## config.mk

```make
export PLATFORM = ihp-sg13g2
export DESIGN_NAME = digit_swap_sched
export DESIGN_NICKNAME = d
export VERILOG_FILES = /design/src/rtl/digit_swap_sched.sv
export SDC_FILE = /design/constraint.sdc
export NUM_CORES = 1
export LEC_CHECK = 0
export BUFFER_PORTS_ARGS = -buffer_cell sg13g2_buf_2
export CAP_MARGIN = 20
export CORE_MARGIN = 24
export CORE_UTILIZATION = 26
export CTS_CLUSTER_DIAMETER = 100
export DETAILED_ROUTE_END_ITERATION = 12
export PLACE_DENSITY = 0.43
export SLEW_MARGIN = 25
export SYNTH_ARGS = -nofsm -noshare
export SYNTH_HDL_FRONTEND = slang
export SYNTH_SLANG_ARGS = --single-unit
```

## constraint.sdc

```tcl
create_clock -name clk_slow -period 1.5 [get_ports clk_slow]
set_clock_uncertainty 0.1 [all_clocks]
set_input_delay 0.15 -clock clk_slow [delete_from_list [all_inputs] [get_ports clk_slow]]
set_output_delay 0.15 -clock clk_slow [all_outputs]
set_load 0.05 [all_outputs]
```

## src/rtl/digit_swap_sched.sv

```systemverilog
// digit_swap_sched
// Chooses which mod-6 counter value drives each seven-segment digit. Every
// PERIOD ticks the upper digit is blanked for BLANK_TICKS ticks, and then the
// two digits swap. A synchronised hold button freezes the digits and the
// schedule.
//
// Parameters:
//   PERIOD      ticks spent in RUN between swaps (2..2^CW)
//   BLANK_TICKS ticks the upper digit is dark before each swap (1..2^CW)
//   CW          width of the period and blank counters
// Ports:
//   clk_slow    slow divided clock; all state changes on its rising edge
//   rst         synchronous reset, active-low
//   hold_n      raw hold pushbutton, active-low, asynchronous to clk_slow
//   cnt_a/b     counter values (0..5; values 6 and 7 pass through unchanged)
//   digit0/1    registered values for the lower and upper decoders
//   blank1      registered; 1 = drive the upper display dark
//   swapped     0: digit0=cnt_a, digit1=cnt_b; 1: the reverse
//   swap_pulse  one-cycle pulse in the cycle swapped toggles
//   holding     1 while in HOLD
//
// state | meaning
// RUN   | digits follow the counters, period counter advancing
// BLANK | upper digit dark, blank counter advancing toward the swap
// HOLD  | digits, swap state and period counter frozen
module digit_swap_sched #(
  parameter int PERIOD      = 30,
  parameter int BLANK_TICKS = 2,
  parameter int CW          = 5
) (
  input  logic       clk_slow,
  input  logic       rst,
  input  logic       hold_n,
  input  logic [2:0] cnt_a,
  input  logic [2:0] cnt_b,
  output logic [2:0] digit0,
  output logic [2:0] digit1,
  output logic       blank1,
  output logic       swapped,
  output logic       swap_pulse,
  output logic       holding
);

  typedef enum logic [1:0] {
    S_RUN   = 2'd0,
    S_BLANK = 2'd1,
    S_HOLD  = 2'd2
  } state_t;

  localparam logic [CW-1:0] P_LAST = CW'(PERIOD - 1);
  localparam logic [CW-1:0] B_LAST = CW'(BLANK_TICKS - 1);

  state_t        state;
  logic [CW-1:0] pcnt;
  logic [CW-1:0] bcnt;
  logic          pend;
  logic          sync1;
  logic          sync2;
  logic          sync_prev;
  logic          press;

  // Falling edge of the synchronised button; one cycle per press.
  assign press = sync_prev & ~sync2;

  always_ff @(posedge clk_slow) begin
    if (!rst) begin
      state      <= S_RUN;
      pcnt       <= '0;
      bcnt       <= '0;
      pend       <= 1'b0;
      swapped    <= 1'b0;
      digit0     <= 3'd0;
      digit1     <= 3'd0;
      blank1     <= 1'b0;
      swap_pulse <= 1'b0;
      holding    <= 1'b0;
      sync1      <= 1'b1;
      sync2      <= 1'b1;
      sync_prev  <= 1'b1;
    end else begin
      sync1      <= hold_n;
      sync2      <= sync1;
      sync_prev  <= sync2;
      swap_pulse <= 1'b0;

      case (state)
        S_RUN: begin
          digit0 <= swapped ? cnt_b : cnt_a;
          digit1 <= swapped ? cnt_a : cnt_b;
          if (pcnt == P_LAST) begin
            pcnt   <= '0;
            state  <= S_BLANK;
            blank1 <= 1'b1;
            // A press colliding with the terminal count waits for the swap.
            if (press) pend <= 1'b1;
          end else begin
            pcnt <= pcnt + 1'b1;
            if (press) begin
              state   <= S_HOLD;
              holding <= 1'b1;
            end
          end
        end

        S_BLANK: begin
          digit0 <= swapped ? cnt_b : cnt_a;
          digit1 <= swapped ? cnt_a : cnt_b;
          if (bcnt == B_LAST) begin
            bcnt       <= '0;
            swapped    <= ~swapped;
            swap_pulse <= 1'b1;
            blank1     <= 1'b0;
            pend       <= 1'b0;
            // A press on the final blank tick is honoured like a deferred one.
            if (pend || press) begin
              state   <= S_HOLD;
              holding <= 1'b1;
            end else begin
              state <= S_RUN;
            end
          end else begin
            bcnt <= bcnt + 1'b1;
            if (press) pend <= 1'b1;
          end
        end

        S_HOLD: begin
          if (press) begin
            state   <= S_RUN;
            holding <= 1'b0;
          end
        end

        default: begin
          state <= S_RUN;
        end
      endcase
    end
  end

endmodule
```

* Yosys cells after proc, flatten, opt, wreduce, memory -nomap -nowiden
Cells that the tools add are included.
** Storage, ports and cells
- Bits in registers :: 26
- Bits of input ports :: 9
- Word-level logic and storage cells :: 64
** Operators by class
- Add/subtract/negate cells :: 2
- Equal/unequal tests :: 11
- Muxes and demuxes :: 24
- Bitwise operators :: 3
- Reductions and logical operators :: 11
** Operators with widths (count)
- 2-bit != test, second input constant :: 6
- 1-bit two-way mux :: 11
- 5-bit by 1-bit adder with 5-bit output, second input constant :: 2
- 2-bit two-way mux :: 5
- 5-bit two-way mux :: 2
- 3-bit two-way mux :: 2
- 2-bit one-hot mux with 3 select lines :: 1
- 2-bit AND reduction :: 3
- 3-bit AND reduction :: 2
- 6-bit AND reduction :: 1
- 5-bit by 1-bit equality test with 1-bit output, second input constant :: 1
- 5-bit equality test, second input constant :: 1
- 1-bit one-hot mux with 2 select lines :: 2
- 3-bit != test, second input constant :: 1
- 1-bit one-hot mux with 3 select lines :: 1
- 3-bit nonzero test :: 1
- 2-bit by 1-bit equality test with 1-bit output, second input constant :: 1
- 2-bit equality test, second input constant :: 1
- 2-bit zero test :: 1
- 1-bit inverter :: 2
- 2-bit nonzero test :: 1
- 2-bit OR reduction :: 1
- 1-bit AND :: 1
- 1-bit logical OR :: 1

* Logic depth before layout (Yosys ltp)
- Depth after elaboration :: 6
- Gate-level depth with buffers :: 5
- Mapped depth without buffers :: 4

* Worst setup path after synthesis
Ideal clock, no wire load.
- Path kind :: register -> register
- From :: register swapped
- To :: register digit0[0]
- Library setup time :: 126 ps
- Data arrival time :: 791 ps
- Data required time :: 1274 ps
- Path slack :: 483 ps
- Stages on the path, launching flop included :: 5
- Buffers on the path :: 1
- Clock period less this slack :: 1017 ps
- Cells stage by stage :: dfrbpq_1 buf_1 mux2_1 nand2_1 a21oi_1
** On the way
- Longest elaborated chain between the ends :: 1
** RTL lines
- from (decl) :: RTL line 39 : output logic swapped,
- from (signal assigned) :: RTL line 110 : swapped <= ~swapped;
- 3-bit two-way mux :: RTL line 88, 106
- to (signal assigned) :: RTL line 88 : digit0 <= swapped ? cnt_b : cnt_a;
- to (signal assigned) :: RTL line 106 : digit0 <= swapped ? cnt_b : cnt_a;
- to (decl) :: RTL line 36 : output logic [2:0] digit0,
No other way between the ends.
A chain may end at the register's enable or synchronous reset.

* Final worst setup path
- From :: register state[0]
- To :: register swapped
** On the way
- Longest elaborated chain between the ends :: 2
** RTL lines
- from (decl) :: RTL line 53 : state_t state;
- from (signal assigned) :: RTL line 67 : state <= S_RUN;
- from (signal assigned) :: RTL line 92 : state <= S_BLANK;
- from (signal assigned) :: RTL line 99 : state <= S_HOLD;
- 2-bit by 1-bit equality test with 1-bit output :: RTL line 86 : case (state)
- 2-bit AND reduction (no source line)
No other way between the ends.

==> run_results.csv <==
group,metric,value,unit
global_route,grt_pass1_vias,980,
finish,nFillCells,577,
setup_path,critical_path.startpoint_type,"flip-flop",
die,io-pin-count,19,
timing,rsz0062_at_grt,"no",
clock_network,cts_max_path_buffers,2,
setup_path,startpoint,"state[0]",
die,die_h,142,um
placed_design,place_hpwl,3040,um
worst_hold_path,hp-start,"rst",
outcome,status,"complete, no violations",
clock_network,cts_max_level,2,
timing,finalCritPeriodShare,0.694,
synth,ys_top_cells_by_count,"dfrbpq_1, nand2_1, a21oi_1, mux2_1, nor2_1",
clock_network,cts_made_buffers,5,
setup_path,cp_data_required_time,1.47,ns
drt,dr_total_vias,960,
timing,fin_tns_setup,0,ns
die,n_tap_cell,0,
synth,yosysTopAreaCellShare,0.554,
clock_network,clk_latency,0.19,ns
power_and_ir_drop,ir_drop,4940,uV
die,core_area,8490,um2
synth,ys_seq_area_frac,0.554,
synth,ys_warn_count,1,
setup_path,crit_path_end_kind,"flip-flop",
drt,post_drt_wl_per_cell,21.0,um
power_and_ir_drop,p_per_area,487,nW/um2
drt,wl_metal4,3,um
clock_network,clockRootBuffer,"buf_4",
synth,synth.area.top_cells,"dfrbpq_1, mux2_1, nand2_1",
drt,drt-total-wl,3790,um
placed_design,io_buffer_count,18,
clock_network,postCtsSetupBuffers,0,
timing,drv_fanout,0,
global_route,gr-total-overflow,0,
clock_network,ctsHoldBuffers,0,
synth,synth_ff_type,"dfrbpq_1",
synth,ys_types,28,
setup_path,cp.arrival,1.02,ns
clock_network,ctsResizeCount,0,
synth,synth_most_common_cell,"dfrbpq_1",
timing,maxSlewViolCount,0,
power_and_ir_drop,leakagePower,364,nW
drt,wl_metal3,1850,um
timing,hold_slack,0.0197,ns
finish,diodes,0,
job,maxCapViolations,0,
drt,ant_nets,0,
timing,timing.fmax,0.961,GHz
timing,slew_headroom,0.920,
setup_path,path_class,"reg -> reg",
die,row_count,24,
synth,synthesis.area,2300,um2
clock_network,cts_sinks,26,
drt,dr.pass1.iters,2,
global_route,grt_pass1_wl,6100,um
global_route,antenna_found_initial,0,
drt,first_iter_violations,47,
global_route,busiest_layer,"Metal2",
placed_design,gp_congestion,0.506,
synth,ys_ff_latch,26,
clock_network,clk_pin_slew,0.05,ns
global_route,grt_max_degree,9,
drt,routedLengthmetal2,1930,um
drt,avgViaCountPerCell,5.30,
global_route,use_metal3,0.0507,
die,initial_core_util,0.271,
die,die_w,142,um
global_route,metal2_usage,0.0623,
setup_path,cp_max_fo,7,
finish,num-nets-final,190,
timing,setup_viol,0,
synth,yosys.area.top_type,"dfrbpq_1",
setup_path,r2r-start,"state[0]",
die,die-area,20200,um2
timing,fin_ws,0.459,ns
finish,area_growth,19.6,%
global_route,grtUsageTotal,0.0281,
finish,drive_above_1_share,0.155,
timing,timing.final.crit_period,1.04,ns
drt,drc,0,
global_route,grtUsagemetal4,0.000233,
synth,synthCells,129,
synth,syn_area_per_cell,17.8,um2
timing,tightest_slew,0.199,ns
worst_hold_path,hold_class,"in -> reg",
clock_network,cts_tree,"built",
placed_design,pre_cts_ws,0.462,ns
timing,hold_viol,0,
-- path summary, 6_finish.rpt --
path / end / slack [ns] / cells past startpoint
setup / recovery: swapped / 0.46 / 4
hold / removal: sync_prev / 0.02 / 2
setup reg to reg: swapped / 0.46 / 4
hold reg to reg: sync2 / 0.18 / 1
-- critical path: stages, from the launching register on --
cell,delay (ns)
dfrbpq_1,0.25
nor2b_2,0.21
nand3_1,0.18
xor2_1,0.13
nor2_1,0.06
-- through the flow --
stage	instance area, um2	utilization	total power (W)	cells
3_5_place_dp	2650	0.312	0.00108	173
2_1_floorplan	2480	-	0.00104	154
6_report	2750	0.324	0.00134	181
4_1_cts	2730	0.322	0.00136	180
3_3_place_gp	2650	0.312	0.00108	173
5_1_grt	2750	0.324	0.00140	181
-- logic make-up after synthesis --
| group | count (synthesis) | share of synthesized area |
|---|---|---|
| buffers and inverters | 9 | 0.0260 |
| DFF | 26 | 0.554 |
| other | 1 | 0.00315 |
| AOI/OAI and AO/OA | 19 | 0.0812 |
| muxes | 8 | 0.0631 |
| xor gates and xnor gates | 6 | 0.0379 |
| and+or+nand+nor | 60 | 0.235 |
-- report_power, final --
group	internal (W)	switching, W	total, W
combinational	0.0000380	0.0000593	0.0000973
clock	0.000127	0.000147	0.000275
sequential	0.000954	0.0000138	0.000968
total	0.00112	0.000220	0.00134
-- area by class of cell --
type / instances / area (um2) / share of cell area
Clock buffer: 5 / 72.6 / 0.0264
Inverter: 5 / 29.0 / 0.0106
Clock inverter: 2 / 10.9 / 0.00396
Sequential cell: 26 / 1270 / 0.463
Timing Repair Buffer: 24 / 216 / 0.0785
Tie cell: 26 / 189 / 0.0686
Multi-Input combinational cell: 93 / 960 / 0.349
-- cells in the final DEF (no fill, tap or decap), types with 4 or more instances in the layout --
cell type,synthesis,routed
a21oi_1,11,11
and2_1,5,5
buf_1,3,5
buf_2,1,18
buf_4,0,5
dfrbpq_1,26,26
inv_1,4,6
mux2_1,8,8
nand2_1,18,18
nand2b_1,7,7
nand3_1,7,7
nand4_1,4,4
nor2_1,8,8
tiehi,1,26
xor2_1,4,4
-- state kept, by name (all words and copies together), names as in the netlist --
name and flops:
bcnt 5, blank1 1, digit0 3, digit1 3, holding 1, pcnt 5
pend 1, state 2, swap_pulse 1, swapped 1, sync1 1, sync2 1
sync_prev 1
-- routing by layer --
metal	share of wire	vias to the layer above
Metal2	0.51	419
Metal5	0	-
Metal1	-	539
Metal4	0.00079	0
Metal3	0.49	2
(Power assumes the default switching activity.)
